[src/rtl/pong_pkg.sv]
// Shared constants and state encoding for the pong game sequencer.
package pong_pkg;

  localparam int unsigned STATE_W = 3;
  localparam int unsigned SCORE_W = 8;
  localparam int unsigned SPEED_W = 4;
  localparam int unsigned LIVES_W = 2;
  localparam int unsigned FCNT_W  = 7;
  localparam int unsigned HCNT_W  = 4;

  typedef enum logic [STATE_W-1:0] {
    ST_IDLE  = 3'd0,
    ST_SERVE = 3'd1,
    ST_PLAY  = 3'd2,
    ST_PAUSE = 3'd3,
    ST_MISS  = 3'd4,
    ST_OVER  = 3'd5
  } state_e;

endpackage

[src/rtl/pong_game_ctrl_if.sv]
// Button/datapath inputs and game-status outputs of the pong sequencer.
interface pong_game_ctrl_if;
  import pong_pkg::*;

  logic               vsync;
  logic               start;
  logic               pause;
  logic               hit;
  logic               miss;
  logic               enabled;
  logic               ball_reset;
  logic [SPEED_W-1:0] pspeed;
  logic [SCORE_W-1:0] score;
  logic [LIVES_W-1:0] lives;
  logic               game_over;
  logic [STATE_W-1:0] state;

  // Stimulus side: buttons, vsync and ball datapath events.
  modport master (
    output vsync, start, pause, hit, miss,
    input  enabled, ball_reset, pspeed, score, lives, game_over, state
  );

  // Sequencer side.
  modport slave (
    input  vsync, start, pause, hit, miss,
    output enabled, ball_reset, pspeed, score, lives, game_over, state
  );
endinterface

[src/rtl/pong_game_ctrl_sync_edge.sv]
// Two-flop synchroniser followed by a registered one-cycle edge pulse.
module sync_edge #(
  parameter bit FALL = 1'b0
) (
  input  logic clk,
  input  logic rst_n,
  input  logic i_d,
  output logic o_pulse
);

  logic r_s1;
  logic r_s2;
  logic r_prev;
  logic r_pulse;

  // Synchronise, remember the previous level and register the selected edge.
  always_ff @(posedge clk or negedge rst_n) begin
    if (!rst_n) begin
      r_s1    <= 1'b0;
      r_s2    <= 1'b0;
      r_prev  <= 1'b0;
      r_pulse <= 1'b0;
    end else begin
      r_s1    <= i_d;
      r_s2    <= r_s1;
      r_prev  <= r_s2;
      r_pulse <= FALL ? (r_prev & ~r_s2) : (r_s2 & ~r_prev);
    end
  end

  assign o_pulse = r_pulse;

endmodule

[src/rtl/pong_game_ctrl.sv]
// Pong game sequencer: serve/play/pause/miss/over control, score, lives, speed.
module pong_game_ctrl
  import pong_pkg::*;
#(
  parameter int unsigned SERVE_FRAMES   = 60,
  parameter int unsigned MISS_FRAMES    = 90,
  parameter int unsigned LIVES          = 3,
  parameter int unsigned SPEED_INIT     = 2,
  parameter int unsigned SPEED_MAX      = 8,
  parameter int unsigned HITS_PER_LEVEL = 4
) (
  input  logic            vclock,
  input  logic            reset,
  pong_game_ctrl_if.slave bus
);

  logic w_tick;
  logic w_start;
  logic w_pause;
  logic w_hit;
  logic w_miss;

  sync_edge #(.FALL(1'b1)) u_vsync (.clk(vclock), .rst_n(reset), .i_d(bus.vsync), .o_pulse(w_tick));
  sync_edge #(.FALL(1'b0)) u_start (.clk(vclock), .rst_n(reset), .i_d(bus.start), .o_pulse(w_start));
  sync_edge #(.FALL(1'b0)) u_pause (.clk(vclock), .rst_n(reset), .i_d(bus.pause), .o_pulse(w_pause));
  sync_edge #(.FALL(1'b0)) u_hit   (.clk(vclock), .rst_n(reset), .i_d(bus.hit),   .o_pulse(w_hit));
  sync_edge #(.FALL(1'b0)) u_miss  (.clk(vclock), .rst_n(reset), .i_d(bus.miss),  .o_pulse(w_miss));

  state_e             r_state;
  logic [FCNT_W-1:0]  r_fcnt;
  logic [HCNT_W-1:0]  r_hcnt;
  logic [SCORE_W-1:0] r_score;
  logic [LIVES_W-1:0] r_lives;
  logic [SPEED_W-1:0] r_pspeed;
  logic               r_enabled;
  logic               r_ball_reset;
  logic               r_game_over;

  // Game FSM with counters; status outputs follow the state one cycle later.
  always_ff @(posedge vclock or negedge reset) begin
    if (!reset) begin
      r_state      <= ST_IDLE;
      r_fcnt       <= '0;
      r_hcnt       <= '0;
      r_score      <= '0;
      r_lives      <= LIVES_W'(LIVES);
      r_pspeed     <= SPEED_W'(SPEED_INIT);
      r_enabled    <= 1'b0;
      r_ball_reset <= 1'b1;
      r_game_over  <= 1'b0;
    end else begin
      r_enabled    <= (r_state == ST_PLAY);
      r_ball_reset <= !((r_state == ST_PLAY) || (r_state == ST_PAUSE));
      r_game_over  <= (r_state == ST_OVER);

      case (r_state)
        ST_IDLE, ST_OVER: begin
          if (w_start) begin
            r_state  <= ST_SERVE;
            r_score  <= '0;
            r_lives  <= LIVES_W'(LIVES);
            r_pspeed <= SPEED_W'(SPEED_INIT);
            r_hcnt   <= '0;
            r_fcnt   <= '0;
          end
        end

        ST_SERVE: begin
          if (w_tick) begin
            if (r_fcnt == FCNT_W'(SERVE_FRAMES - 1)) begin
              r_fcnt  <= '0;
              r_state <= ST_PLAY;
            end else begin
              r_fcnt <= r_fcnt + FCNT_W'(1);
            end
          end
        end

        ST_PLAY: begin
          if (w_miss) begin
            // A miss swallows any coincident hit or pause.
            r_lives <= r_lives - LIVES_W'(1);
            r_fcnt  <= '0;
            r_state <= ST_MISS;
          end else begin
            if (w_hit) begin
              if (r_score != {SCORE_W{1'b1}}) begin
                r_score <= r_score + SCORE_W'(1);
              end
              if (r_hcnt == HCNT_W'(HITS_PER_LEVEL - 1)) begin
                r_hcnt <= '0;
                if (r_pspeed != SPEED_W'(SPEED_MAX)) begin
                  r_pspeed <= r_pspeed + SPEED_W'(1);
                end
              end else begin
                r_hcnt <= r_hcnt + HCNT_W'(1);
              end
            end
            if (w_pause) begin
              r_state <= ST_PAUSE;
            end
          end
        end

        ST_PAUSE: begin
          if (w_pause) begin
            r_state <= ST_PLAY;
          end
        end

        ST_MISS: begin
          if (w_tick) begin
            if (r_fcnt == FCNT_W'(MISS_FRAMES - 1)) begin
              r_fcnt  <= '0;
              r_state <= (r_lives == '0) ? ST_OVER : ST_SERVE;
            end else begin
              r_fcnt <= r_fcnt + FCNT_W'(1);
            end
          end
        end

        default: begin
          r_state <= ST_IDLE;
        end
      endcase
    end
  end

  assign bus.enabled    = r_enabled;
  assign bus.ball_reset = r_ball_reset;
  assign bus.pspeed     = r_pspeed;
  assign bus.score      = r_score;
  assign bus.lives      = r_lives;
  assign bus.game_over  = r_game_over;
  assign bus.state      = r_state;

endmodule

[src/flat_wrapper.sv]
// flat-port wrapper written by rule: the top's interface ports become plain ports
module pong_game_ctrl_flat import pong_pkg::*;
#(
  parameter int unsigned SERVE_FRAMES   = 60,
  parameter int unsigned MISS_FRAMES    = 90,
  parameter int unsigned LIVES          = 3,
  parameter int unsigned SPEED_INIT     = 2,
  parameter int unsigned SPEED_MAX      = 8,
  parameter int unsigned HITS_PER_LEVEL = 4
)
  (vclock, reset, bus_vsync, bus_start, bus_pause, bus_hit, bus_miss, bus_enabled, bus_ball_reset, bus_pspeed, bus_score, bus_lives, bus_game_over, bus_state);
  pong_game_ctrl_if bus_i ();
  input  logic vclock;
  input  logic reset;
  input wire logic [$bits(bus_i.vsync)-1:0] bus_vsync;
  input wire logic [$bits(bus_i.start)-1:0] bus_start;
  input wire logic [$bits(bus_i.pause)-1:0] bus_pause;
  input wire logic [$bits(bus_i.hit)-1:0] bus_hit;
  input wire logic [$bits(bus_i.miss)-1:0] bus_miss;
  output wire logic [$bits(bus_i.enabled)-1:0] bus_enabled;
  output wire logic [$bits(bus_i.ball_reset)-1:0] bus_ball_reset;
  output wire logic [$bits(bus_i.pspeed)-1:0] bus_pspeed;
  output wire logic [$bits(bus_i.score)-1:0] bus_score;
  output wire logic [$bits(bus_i.lives)-1:0] bus_lives;
  output wire logic [$bits(bus_i.game_over)-1:0] bus_game_over;
  output wire logic [$bits(bus_i.state)-1:0] bus_state;
  assign bus_i.vsync = bus_vsync;
  assign bus_i.start = bus_start;
  assign bus_i.pause = bus_pause;
  assign bus_i.hit = bus_hit;
  assign bus_i.miss = bus_miss;
  assign bus_enabled = bus_i.enabled;
  assign bus_ball_reset = bus_i.ball_reset;
  assign bus_pspeed = bus_i.pspeed;
  assign bus_score = bus_i.score;
  assign bus_lives = bus_i.lives;
  assign bus_game_over = bus_i.game_over;
  assign bus_state = bus_i.state;
  pong_game_ctrl #(.SERVE_FRAMES(SERVE_FRAMES), .MISS_FRAMES(MISS_FRAMES), .LIVES(LIVES), .SPEED_INIT(SPEED_INIT), .SPEED_MAX(SPEED_MAX), .HITS_PER_LEVEL(HITS_PER_LEVEL)) u_core (.vclock(vclock), .reset(reset), .bus(bus_i));
endmodule
[config.mk]
export PLATFORM = asap7
export DESIGN_NAME = pong_game_ctrl_flat
export DESIGN_NICKNAME = d
export VERILOG_FILES = /design/src/rtl/pong_pkg.sv /design/src/rtl/pong_game_ctrl_if.sv /design/src/rtl/pong_game_ctrl_sync_edge.sv /design/src/rtl/pong_game_ctrl.sv /design/src/flat_wrapper.sv
export SDC_FILE = /design/constraint.sdc
export NUM_CORES = 1
export LEC_CHECK = 0
export BUFFER_PORTS_ARGS = -buffer_cell BUFx2_ASAP7_75t_R
export CAP_MARGIN = 40
export CORE_UTILIZATION = 50
export CORNER = TC
export DETAILED_ROUTE_END_ITERATION = 6
export HOLD_SLACK_MARGIN = 12.0
export PLACE_DENSITY = 0.71
export SYNTH_ARGS = -nofsm -noshare
export SYNTH_HDL_FRONTEND = slang
export SYNTH_SLANG_ARGS = --single-unit
[constraint.sdc]
# times in ps, capacitances in fF
create_clock -name vclock -period 585 [get_ports vclock]
set_input_delay 117 -clock vclock [delete_from_list [all_inputs] [get_ports vclock]]
set_output_delay 117 -clock vclock [all_outputs]
set_load 1 [all_outputs]
[asap7_excerpts/config.mk]
# Excerpt of asap7/config.mk
# A value set with ?= is a default, which the design's own settings replace.
export DONT_USE_CELLS          = *x1p*_ASAP7* *xp*_ASAP7*
export DONT_USE_CELLS          += SDF* ICG*
export IO_PLACER_H             ?= M4
export IO_PLACER_V             ?= M5
export MIN_ROUTING_LAYER       ?= M2
export MIN_CLK_ROUTING_LAYER   ?= M4
export MAX_ROUTING_LAYER       ?= M7
[asap7_excerpts/tech.lef]
# Excerpt of asap7/lef/asap7_tech_1x_201209.lef
LAYER M1
  TYPE ROUTING ;
  DIRECTION VERTICAL ;
  PITCH 0.036 ;
  WIDTH 0.018 ;
END M1
LAYER M2
  TYPE ROUTING ;
  DIRECTION HORIZONTAL ;
  WIDTH 0.018 ;
  PITCH 0.045 0.036 ;
END M2
LAYER M3
  TYPE ROUTING ;
  DIRECTION VERTICAL ;
  PITCH 0.036 ;
  WIDTH 0.018 ;
END M3
LAYER M4
  TYPE ROUTING ;
  DIRECTION HORIZONTAL ;
  PITCH 0.048 ;
  WIDTH 0.024 ;
END M4
LAYER M5
  TYPE ROUTING ;
  DIRECTION VERTICAL ;
  PITCH 0.048 ;
  WIDTH 0.024 ;
END M5
LAYER M6
  TYPE ROUTING ;
  DIRECTION HORIZONTAL ;
  PITCH 0.064 ;
  WIDTH 0.032 ;
END M6
LAYER M7
  TYPE ROUTING ;
  DIRECTION VERTICAL ;
  PITCH 0.064 ;
  WIDTH 0.032 ;
  TYPE ROUTING ;
  DIRECTION VERTICAL ;
END M7
# Excerpt of asap7/lef/asap7sc7p5t_28_R_1x_220121a.lef
SITE asap7sc7p5t
  CLASS CORE ;
  SIZE 0.054 BY 0.270 ;
END asap7sc7p5t
[asap7_excerpts/setRC.tcl]
# Excerpt of asap7/setRC.tcl
# Resistance in kohm and capacitance in fF, per um of wire. Final timing uses extracted values instead.
set_layer_rc -layer M2 -resistance 4.62311E-02 -capacitance 1.84542E-01
set_layer_rc -layer M3 -resistance 3.63251E-02 -capacitance 1.53955E-01
set_layer_rc -layer M4 -resistance 2.03083E-02 -capacitance 1.89434E-01
set_layer_rc -layer M5 -resistance 1.93005E-02 -capacitance 1.71593E-01
set_layer_rc -layer M6 -resistance 1.18619E-02 -capacitance 1.76146E-01
set_layer_rc -layer M7 -resistance 1.25311E-02 -capacitance 1.47030E-01
set_wire_rc -signal -resistance 3.23151E-02 -capacitance 1.73323E-01
set_wire_rc -clock -resistance 5.13971E-02 -capacitance 1.44549E-01
[asap7_excerpts/cells.lib]
/* Parts of the Liberty data used for synthesis and timing (excerpt, values as in the source).
   Cells: for some kinds of gate, the type with the most instances after synthesis of run 1. Some
   cells of the worst setup path after synthesis of run 1 are included. Delay tables are given for
   some arcs of that path. The other tables are samples, cut to their first index points. All files
   have the units and conditions of the first. Other cells, attributes and tables are omitted. */
/* asap7/lib/NLDM/asap7sc7p5t_AO_RVT_TT_nldm_211120.lib.gz */
library (asap7sc7p5t_AO_RVT_TT_nldm_211120) {
  delay_model : table_lookup;
  capacitive_load_unit (1,ff);
  leakage_power_unit : "1pW";
  time_unit : "1ps";
  voltage_unit : "1V";
  input_threshold_pct_fall : 50;
  input_threshold_pct_rise : 50;
  nom_temperature : 25;
  nom_voltage : 0.7;
  output_threshold_pct_fall : 50;
  output_threshold_pct_rise : 50;
  slew_lower_threshold_pct_fall : 10;
  slew_lower_threshold_pct_rise : 10;
  slew_upper_threshold_pct_fall : 90;
  slew_upper_threshold_pct_rise : 90;
  operating_conditions (PVT_0P7V_25C) {
    process : 1;
    temperature : 25;
    voltage : 0.7;
  }
  cell (AO21x1_ASAP7_75t_R) {
    area : 0.08748;
    leakage_power () {
      value : 121.333;
    }
    pin (Y) {
      direction : output;
      function : "(A1 * A2) + (B)";
    }
    pin (A1) {
      direction : input;
      capacitance : 0.556025;
    }
    pin (A2) {
      direction : input;
      capacitance : 0.57002;
    }
    pin (B) {
      direction : input;
      capacitance : 0.570737;
    }
  }
}
/* asap7/lib/NLDM/asap7sc7p5t_INVBUF_RVT_TT_nldm_220122.lib.gz */
library (asap7sc7p5t_INVBUF_RVT_TT_nldm_211120) {
  power_lut_template (power_template_7x7_x1) {
    variable_1 : input_transition_time;
    variable_2 : total_output_net_capacitance;
  }
  cell (INVx1_ASAP7_75t_R) {
    area : 0.04374;
    leakage_power () {
      value : 51.1588;
    }
    pin (Y) {
      direction : output;
      function : "!A";
      internal_power () {
        related_pin : "A";
        rise_power (power_template_7x7_x1) {
          index_1 ("5, 10");
          index_2 ("0.72, 1.44, 2.88");
          values ( \
            "0.121576, 0.124757, 0.126906", \
            "0.116237, 0.119238, 0.120157" \
          );
        }
      }
    }
    pin (A) {
      direction : input;
      capacitance : 0.619928;
    }
  }
}
/* asap7/lib/NLDM/asap7sc7p5t_OA_RVT_TT_nldm_211120.lib.gz */
library (asap7sc7p5t_OA_RVT_TT_nldm_211120) {
  lu_table_template (delay_template_7x7_x1) {
    variable_1 : input_net_transition;
    variable_2 : total_output_net_capacitance;
  }
  cell (OA31x2_ASAP7_75t_R) {
    area : 0.2187;
    pin (Y) {
      direction : output;
      function : "(A1 * B1) + (A2 * B1) + (A3 * B1)";
      timing () {
        related_pin : "A2";
        timing_sense : positive_unate;
        timing_type : combinational;
        cell_rise (delay_template_7x7_x1) {
          index_1 ("5, 10, 20, 40, 80, 160, 320");
          index_2 ("1.44, 2.88, 5.76, 11.52, 23.04, 46.08, 92.16");
          values ( \
            "25.9342, 29.8794, 36.5484, 48.5606, 71.6299, 117.364, 208.609", \
            "27.3955, 31.3509, 38.0123, 50.0268, 73.1005, 118.835, 210.08", \
            "30.4807, 34.4155, 41.0801, 53.0934, 76.1798, 121.915, 213.168", \
            "36.6358, 40.5622, 47.238, 59.2366, 82.3456, 128.089, 219.346", \
            "45.9848, 50.0532, 56.8444, 68.9863, 92.1353, 137.89, 229.168", \
            "59.0798, 63.274, 70.3393, 82.4974, 105.714, 151.629, 243.003", \
            "77.3737, 82.2413, 89.6035, 101.966, 125.05, 170.859, 262.374" \
          );
        }
      }
    }
    pin (A1) {
      direction : input;
      capacitance : 0.881756;
    }
    pin (A2) {
      direction : input;
      capacitance : 0.886317;
    }
    pin (A3) {
      direction : input;
      capacitance : 1.06364;
    }
    pin (B1) {
      direction : input;
      capacitance : 0.5018;
    }
  }
}
/* asap7/lib/NLDM/asap7sc7p5t_SEQ_RVT_TT_nldm_220123.lib */
library (asap7sc7p5t_SEQ_RVT_TT_nldm_220123) {
  power_lut_template (passive_power_template_7x1) {
    variable_1 : input_transition_time;
  }
  cell (DFFASRHQNx1_ASAP7_75t_R) {
    area : 0.37908;
    leakage_power () {
      value : 288.555;
    }
    pin (QN) {
      direction : output;
      function : "IQN";
    }
    pin (CLK) {
      direction : input;
      capacitance : 0.462899;
      internal_power () {
        when : "(!D * !RESETN * !SETN * !QN)";
        rise_power (passive_power_template_7x1) {
          index_1 ("5, 10");
          values ( \
            "0.267014, 0.264108" \
          );
        }
      }
    }
    pin (D) {
      direction : input;
      capacitance : 0.561679;
    }
    pin (RESETN) {
      direction : input;
      capacitance : 0.73979;
    }
    pin (SETN) {
      direction : input;
      capacitance : 1.07945;
    }
    ff (IQN,IQNN) {
      clear : "!SETN";
      clocked_on : "CLK";
      next_state : "!D";
      preset : "!RESETN";
    }
  }
}
/* asap7/lib/NLDM/asap7sc7p5t_SIMPLE_RVT_TT_nldm_211120.lib.gz */
library (asap7sc7p5t_SIMPLE_RVT_TT_nldm_211120) {
  lu_table_template (delay_template_7x7_x1) {
    variable_1 : input_net_transition;
    variable_2 : total_output_net_capacitance;
  }
  cell (AND2x2_ASAP7_75t_R) {
    area : 0.08748;
    leakage_power () {
      value : 149.786;
    }
    pin (Y) {
      direction : output;
      function : "(A * B)";
    }
    pin (A) {
      direction : input;
      capacitance : 0.483326;
    }
    pin (B) {
      direction : input;
      capacitance : 0.526322;
    }
  }
  cell (NOR2x1_ASAP7_75t_R) {
    area : 0.08748;
    leakage_power () {
      value : 82.0628;
    }
    pin (Y) {
      direction : output;
      function : "(!A * !B)";
    }
    pin (A) {
      direction : input;
      capacitance : 1.00136;
    }
    pin (B) {
      direction : input;
      capacitance : 1.01718;
    }
  }
  cell (OR4x1_ASAP7_75t_R) {
    area : 0.10206;
    pin (Y) {
      direction : output;
      function : "(A) + (B) + (C) + (D)";
      timing () {
        related_pin : "D";
        timing_sense : positive_unate;
        timing_type : combinational;
        cell_fall (delay_template_7x7_x1) {
          index_1 ("5, 10, 20, 40, 80, 160, 320");
          index_2 ("0.72, 1.44, 2.88, 5.76, 11.52, 23.04, 46.08");
          values ( \
            "36.674, 40.7448, 47.3437, 58.3922, 78.1093, 115.792, 190.54", \
            "37.6846, 41.7428, 48.3407, 59.393, 79.099, 116.809, 191.546", \
            "39.549, 43.6281, 50.2253, 61.2706, 80.98, 118.685, 193.412", \
            "42.9612, 47.0284, 53.5922, 64.6341, 84.3385, 122.039, 196.768", \
            "47.8582, 52.0525, 58.8766, 70.0989, 89.9795, 127.712, 202.461", \
            "54.7942, 59.236, 66.3184, 77.8726, 98.0583, 136.125, 210.858", \
            "65.7483, 70.5089, 78.165, 90.1969, 110.737, 148.931, 224.166" \
          );
        }
      }
    }
    pin (A) {
      direction : input;
      capacitance : 0.596175;
    }
    pin (B) {
      direction : input;
      capacitance : 0.551855;
    }
    pin (C) {
      direction : input;
      capacitance : 0.547777;
    }
    pin (D) {
      direction : input;
      capacitance : 0.567232;
    }
  }
}
The excerpt's cells in the synthesized netlist of run 1
{"cell": "DFFASRHQNx1", "n": 51, "total_area_um2": 19.333}
{"cell": "INVx1", "n": 43, "total_area_um2": 1.881}
{"cell": "NOR2x1", "n": 15, "total_area_um2": 1.312}
{"cell": "AND2x2", "n": 14, "total_area_um2": 1.225}
{"cell": "AO21x1", "n": 14, "total_area_um2": 1.225}
{"cell": "OR4x1", "n": 7, "total_area_um2": 0.714}
{"cell": "OA31x2", "n": 4, "total_area_um2": 0.875}
{"cell": "types not in the excerpt (32)", "n": 114, "total_area_um2": 12.597}
{"cell": "total", "n": 262, "total_area_um2": 39.162}

Worst setup path after synthesis of run 1, arc by arc
Ideal clock, no wire load.
{"block": "synth_path_start", "path_type": "register to register", "launch_clk_at_ps": 0.0}
{"cell": "DFFASRHQNx1", "arc": "CLK -> QN", "edges": "rise -> fall", "input_transition_ps": 0.0, "output_load_fF": 4.38, "cell_delay_ps": 72.5, "t_out_ps": 72.5}
{"cell": "OR4x2", "arc": "C -> Y", "edges": "fall -> fall", "input_transition_ps": 47.7, "output_load_fF": 4.26, "cell_delay_ps": 61.3, "t_out_ps": 133.8}
{"cell": "OR4x1", "arc": "D -> Y", "edges": "fall -> fall", "input_transition_ps": 27.6, "output_load_fF": 1.81, "cell_delay_ps": 46.6, "t_out_ps": 180.4}
{"cell": "NOR3x1", "arc": "C -> Y", "edges": "fall -> rise", "input_transition_ps": 22.1, "output_load_fF": 2.30, "cell_delay_ps": 22.6, "t_out_ps": 203.1}
{"cell": "AO21x2", "arc": "B -> Y", "edges": "rise -> rise", "input_transition_ps": 34.6, "output_load_fF": 4.92, "cell_delay_ps": 32.0, "t_out_ps": 235.0}
{"cell": "OA31x2", "arc": "A2 -> Y", "edges": "rise -> rise", "input_transition_ps": 26.6, "output_load_fF": 0.56, "cell_delay_ps": 30.1, "t_out_ps": 265.2}
{"block": "synth_capture", "t_arrival_ps": 265.2, "required_ps": 565.5, "slack_ps": 300.3}

==> results of run 1 <==
[stage by stage]
step / power (mW) / hold WS (ps) / cell area [um^2]
after CTS: 0.329 / 43.7 / 44.7
after global routing: 0.341 / 40.2 / 44.7
after floorplan: 0.264 / 46.6 / 41.3
final: 0.327 / 42.4 / 44.7
after detailed placement: 0.280 / 47.5 / 43.8
after global placement: 0.278 / 46.8 / 43.8
[cell families after synthesis]
kind of cell,share of synthesized area (%)
AO/OA/AOI/OAI,21.7
XOR/XNOR,1.23
buffers and inverters,8.64
flip-flops,49.4
other,0.112
AND/OR/NAND/NOR,19.0
[cell usage after synthesis (all sizes together) (2+ instances only)]
library cell / count
OR4: 8
AO32: 4
NOR3: 2
INV: 46
AO211: 3
XNOR2: 2
AND2: 14
OA211: 9
OR3: 8
AOI22: 2
AO221: 7
OR5: 3
OA21: 8
NAND2: 6
BUF: 14
AOI21: 5
DFFASRHQN: 51
OR2: 7
OA31: 4
AND3: 12
NOR2: 15
AO21: 15
AND4: 5
OAI21: 6
[per-layer routing]
layer	GRT usage [%]	wire, um
M7	0	0
M6	0	0
M5	2.12	16
M4	1.81	49
M3	13.9	328
M2	14.9	235
[sequential cells by signal (all words and copies together), names as in the netlist, 2 cells and up]
register	flops
u_core.bus.score	8
u_core.bus.state	3
u_core.bus.pspeed	4
u_core.r_fcnt	7
u_core.bus.lives	2
u_core.r_hcnt	4
[layout make-up]
cell class,instances,area (um^2)
Fill cell,450,31.3
Multi-Input combinational cell,150,16.4
Timing Repair Buffer,26,1.90
Inverter,46,2.07
Clock inverter,3,0.554
Tap cell,64,1.87
Sequential cell,51,19.3
Clock buffer,5,0.365
Tie cell,51,2.23
[worst max path at each step]
stage	slack [ps]	to	start	cells after the start
floorplan	300	u_core.bus.score[5]	u_core.bus.score[2]	5
global placement	260	u_core.bus.pspeed[0]	u_core.bus.state[2]	6
detailed placement	255	u_core.bus.pspeed[3]	u_core.bus.state[2]	6
CTS	197	bus_state[1]	u_core.bus.state[1]	2
global route	184	bus_state[1]	u_core.bus.state[1]	2
finish	200	bus_state[1]	u_core.bus.state[1]	2
[report_power, final]
| part | internal, mW | switching [mW] | leakage, nW | total, mW |
|---|---|---|---|---|
| combinational | 0.0677 | 0.0768 | 19.6 | 0.144 |
| sequential | 0.103 | 0.0296 | 8.32 | 0.132 |
| clock | 0.0129 | 0.0374 | 0.773 | 0.0503 |
| total | 0.183 | 0.144 | 28.7 | 0.327 |
==> results.cfg, run 1 <==
[timing]
finalHoldViolCount = 0
worst_pin_slew_ps = 223
fmax_mhz = 2600
setup_total_negative_slack_ps = 0
finalCritPeriodShare_pct = 65.8
post-route-min-period_ps = 385
fin_skew_ps = 7.18
timing.final.setup_violations = 0
slew_headroom_pct = 30.3
final.setup.worst_slack_ps = 200
timing.final.max_slew_violations = 0
grt_setup_unrepaired = no

[global_routing]
via_count_of_the_first_global_routing_pass = 2451
grt_usage_pct = 6.72
grt_max_degree = 52
grt_first_pass_wirelength_um = 1060
globalRoute.totalOverflow = 0

[synthesis]
yosysWarnings = 1
synth.cell_area_um2 = 39.2
synth.ff_latch_count = 51
synth_sequential_area_ratio_pct = 49.4
synthDominantCellAreaShare_pct = 49.4
synth.lib_cells_used.distinct = 39
postSynthCellCount = 262
synth_top_cell_by_area = DFFASRHQNx1
post_synth.cell_area_avg_um2 = 0.149
ys_top_cells_by_area = DFFASRHQNx1, INVx1, NOR2x1
synth_ff_type = DFFASRHQNx1
async_flop_share_pct = 100

[routing]
route.detailed.vias_per_inst = 6.39
detailroute.via_count = 2531
wirelength_um = 630
drc_errors = 0
route.antenna.remaining_nets = 0
drtPass1Iterations = 4
drt_iter0_drc = 68
routed_wire_length_per_instance_um = 1.59

[power]
leakage_nw = 28.7
peakVddDrop_v = 0.00188
power_per_cell_area_nw_per_um2 = 7320

[critical_path]
crit_path_max_fanout = 19
r2r-end = u_core.bus.pspeed[0]
cp_cell_sequence = INVx1 > BUFx2
ff2ff_path_depth = 6
cp.arrival_ps = 268
worstSetupEndpointType = primary output
critPathTopFamily = flip-flops
critPathRequiredTime_ps = 468
critPathBufInv = 2
setup.reg_to_reg.worst_slack_ps = 245
rr_startpoint = u_core.bus.state[2]
start_kind = flop
timing.setup.critical_path_class = reg2out
slowest_delay_ps = 126
critical_path.slowest_cell = DFFASRHQNx1

[clock_tree]
clockRootBuffer = BUFx2
cts.sink_count = 51
cts_htree_levels = 2
post_cts.repair.setup_buffers = 0
tritoncts = built
cts.hold.buffers_added = 0
cts_max_path_buffers = 2
insertion_delay_ps = 61
worst_setup_hold_path_clk_slew_ps = 52
cts_resized = 0
cts_made_buffers = 5

[final_layout]
num_antenna_cells = 0
final_core_util_pct = 58.8
final_cell_mix = DFFASRHQNx1, TIEHIx1, INVx1
post_route_cells_drive_above_1_share_pct = 26.2
area_growth_syn_to_layout_pct = 14.2
final_cells = 396
nets = 338

[outcome]
status = finished clean

[floorplan]
die_area_um2 = 118
fp-row-count = 32
core-area_um2 = 76.0
starting_density_of_the_core_pct = 51.5
design.portCount = 27
die_height_um = 10.9
dieWidth_um = 10.9

[worst_hold_path]
worstHoldPathCells = 1
worst_hold_startpoint = u_core.u_hit.r_s1
whs_endpoint = u_core.u_hit.r_s2
worst_hold_path_type = reg2reg

[placed_design]
hpwl_um = 455
preCtsSetupSlack_ps = 255
io_buffers = 26
placer_s_final_routability_congestion_estimate = 0.537
dpl.cell_count = 388

[flow_run]
max-cap-violations = 0
Note: power is estimated with default switching activity, not from simulation.
==> run 2, diff against run 1 <==
==> constraint.sdc (replaced) <==
# times in ps, capacitances in fF
create_clock -name vclock -period 360 [get_ports vclock]
set_input_delay 72 -clock vclock [delete_from_list [all_inputs] [get_ports vclock]]
set_output_delay 72 -clock vclock [all_outputs]
set_load 1 [all_outputs]
==> results.cfg, run 2 (synthesis results as in run 1) <==
[timing]
fmax_mhz = 3180
final.setup.worst_slack_ps = 45.9
fin_skew_ps = 9.44
finalCritPeriodShare_pct = 87.3
timing.final.setup_violations = 0
worst_pin_slew_ps = 97.3
setup_total_negative_slack_ps = 0
slew_headroom_pct = 69.6
grt_setup_unrepaired = no
post-route-min-period_ps = 314
timing.final.max_slew_violations = 0
finalHoldViolCount = 0

[clock_tree]
post_cts.repair.setup_buffers = 0
worst_setup_hold_path_clk_slew_ps = 55
insertion_delay_ps = 62
tritoncts = built
cts_htree_levels = 2
clockRootBuffer = BUFx2
cts_max_path_buffers = 2
cts.sink_count = 51
cts_resized = 0
cts_made_buffers = 5

[critical_path]
critical_path.slowest_cell = DFFASRHQNx1
cp.arrival_ps = 360
slowest_delay_ps = 100
worstSetupEndpointType = flop
crit_path_max_fanout = 14
setup.reg_to_reg.worst_slack_ps = 46
start_kind = flop
timing.setup.critical_path_class = reg2reg
cp_cell_sequence = NAND2x1 > OR2x2 > INVx3 > AND4x1 > OA211x2 > AO211x2
critPathRequiredTime_ps = 406

[routing]
drt_iter0_drc = 41
drc_errors = 0
drtPass1Iterations = 2
route.antenna.remaining_nets = 0
detailroute.via_count = 2585
route.detailed.vias_per_inst = 6.38
wirelength_um = 627
routed_wire_length_per_instance_um = 1.55

[floorplan]
die_height_um = 10.9
starting_density_of_the_core_pct = 51.5
core-area_um2 = 76.0
fp-row-count = 32
dieWidth_um = 10.9
design.portCount = 27
die_area_um2 = 118

[global_routing]
grt_max_degree = 34
globalRoute.totalOverflow = 0
grt_usage_pct = 6.68
grt_first_pass_wirelength_um = 1070
via_count_of_the_first_global_routing_pass = 2393

[final_layout]
fillerInstances = 419
num_antenna_cells = 0
final_cell_mix = DFFASRHQNx1, TIEHIx1, INVx1
post_route_cells_drive_above_1_share_pct = 28.2
nets = 347
area_growth_syn_to_layout_pct = 16.0
largest_register_ff_count = 8

[placed_design]
hpwl_um = 471
io_buffers = 26
preCtsSetupSlack_ps = 58.2
placer_s_final_routability_congestion_estimate = 0.551

[power]
peakVddDrop_v = 0.00306
power.share.clock_pct = 15.2
leakage_nw = 29.5
switching_share_pct = 43.9
pwr-share-seq_pct = 38.4
p_int_mw = 0.302
fraction_of_power_consumed_by_combinational_cells_pct = 46.4
power_per_cell_area_nw_per_um2 = 11900
switching_power_mw = 0.237

[outcome]
status = finished clean

[flow_run]
max-cap-violations = 0

[worst_hold_path]
worst_hold_path_type = in2reg
-- run 2: cell count changes in the layout (fill, tap and decap cells not counted) --
cell,before,now
BUFx2,31,37
BUFx3,0,3
-- run 2: cell type report --
type	count	area [um^2]	area share (%)
Multi-Input combinational cell	150	16.4	36.1
Timing Repair Buffer	35	2.60	5.71
Sequential cell	51	19.3	42.6
Clock buffer	5	0.365	0.803
Tie cell	51	2.23	4.91
Clock inverter	3	0.554	1.22
Tap cell	64	1.87	4.11
Inverter	46	2.07	4.56
-- run 2: path summary, 6_finish.rpt --
check,start,endpoint,cells past startpoint
max,u_core.bus.state[0],u_core.bus.pspeed[3],6
min,bus_vsync,u_core.u_vsync.r_s1,2
max reg2reg,u_core.bus.state[0],u_core.bus.pspeed[3],6
min reg2reg,u_core.u_hit.r_s1,u_core.u_hit.r_s2,1
max in group asynchronous,reset,u_core.bus.state[2],3
min in group asynchronous,reset,u_core.bus.pspeed[3],2
-- run 2: stage by stage --
stage | util, % | cells | power [mW] | hold slack, ps | instance area, um^2
4_1_cts | 59.6 | 404 | 0.541 | 12.9 | 45.3
2_1_floorplan | - | 312 | 0.429 | 45.3 | 41.3
3_3_place_gp | 57.9 | 391 | 0.457 | 46.8 | 44.1
5_1_grt | 59.7 | 405 | 0.560 | 13.0 | 45.4
3_5_place_dp | 57.9 | 391 | 0.460 | 47.1 | 44.1
6_report | 59.7 | 405 | 0.539 | 17.4 | 45.4
-- run 2: power groups by stage --
stage | clock (mW) | sequential [mW] | combinational (mW)
finish | 0.0820 | 0.207 | 0.250
global route | 0.0880 | 0.210 | 0.263
CTS | 0.0840 | 0.207 | 0.250
detailed placement | 0 | 0.212 | 0.248
global placement | 0 | 0.211 | 0.246
floorplan | 0 | 0.194 | 0.235
-- run 2: repair_timing --
item                                    in CTS  in global routing
hold buffers                                 5                  1
hold endpoints to repair                     5                  2
endpoints found under the setup margin       0                  0
-- run 2: metal layers --
layer  vias to the layer above  wire length, um  global-route usage, %  part of all wire, %
M7                           -                0                      0                    0
M6                           0                0                      0                    0
M5                           0               16                   1.91                  2.6
M4                          18               49                   1.94                  7.8
M3                         136              314                   13.3                   50
M2                        1433              247                   15.5                   39
M1                         998                -                      -                    -
-- run 2: critical path: cells and delay by family (launching register included) --
family                 cells  cell delay, ps
and+or+nand+nor            3             119
AOI/OAI and AO/OA          2              51
buffers and inverters      1              27
DFF                        1             100
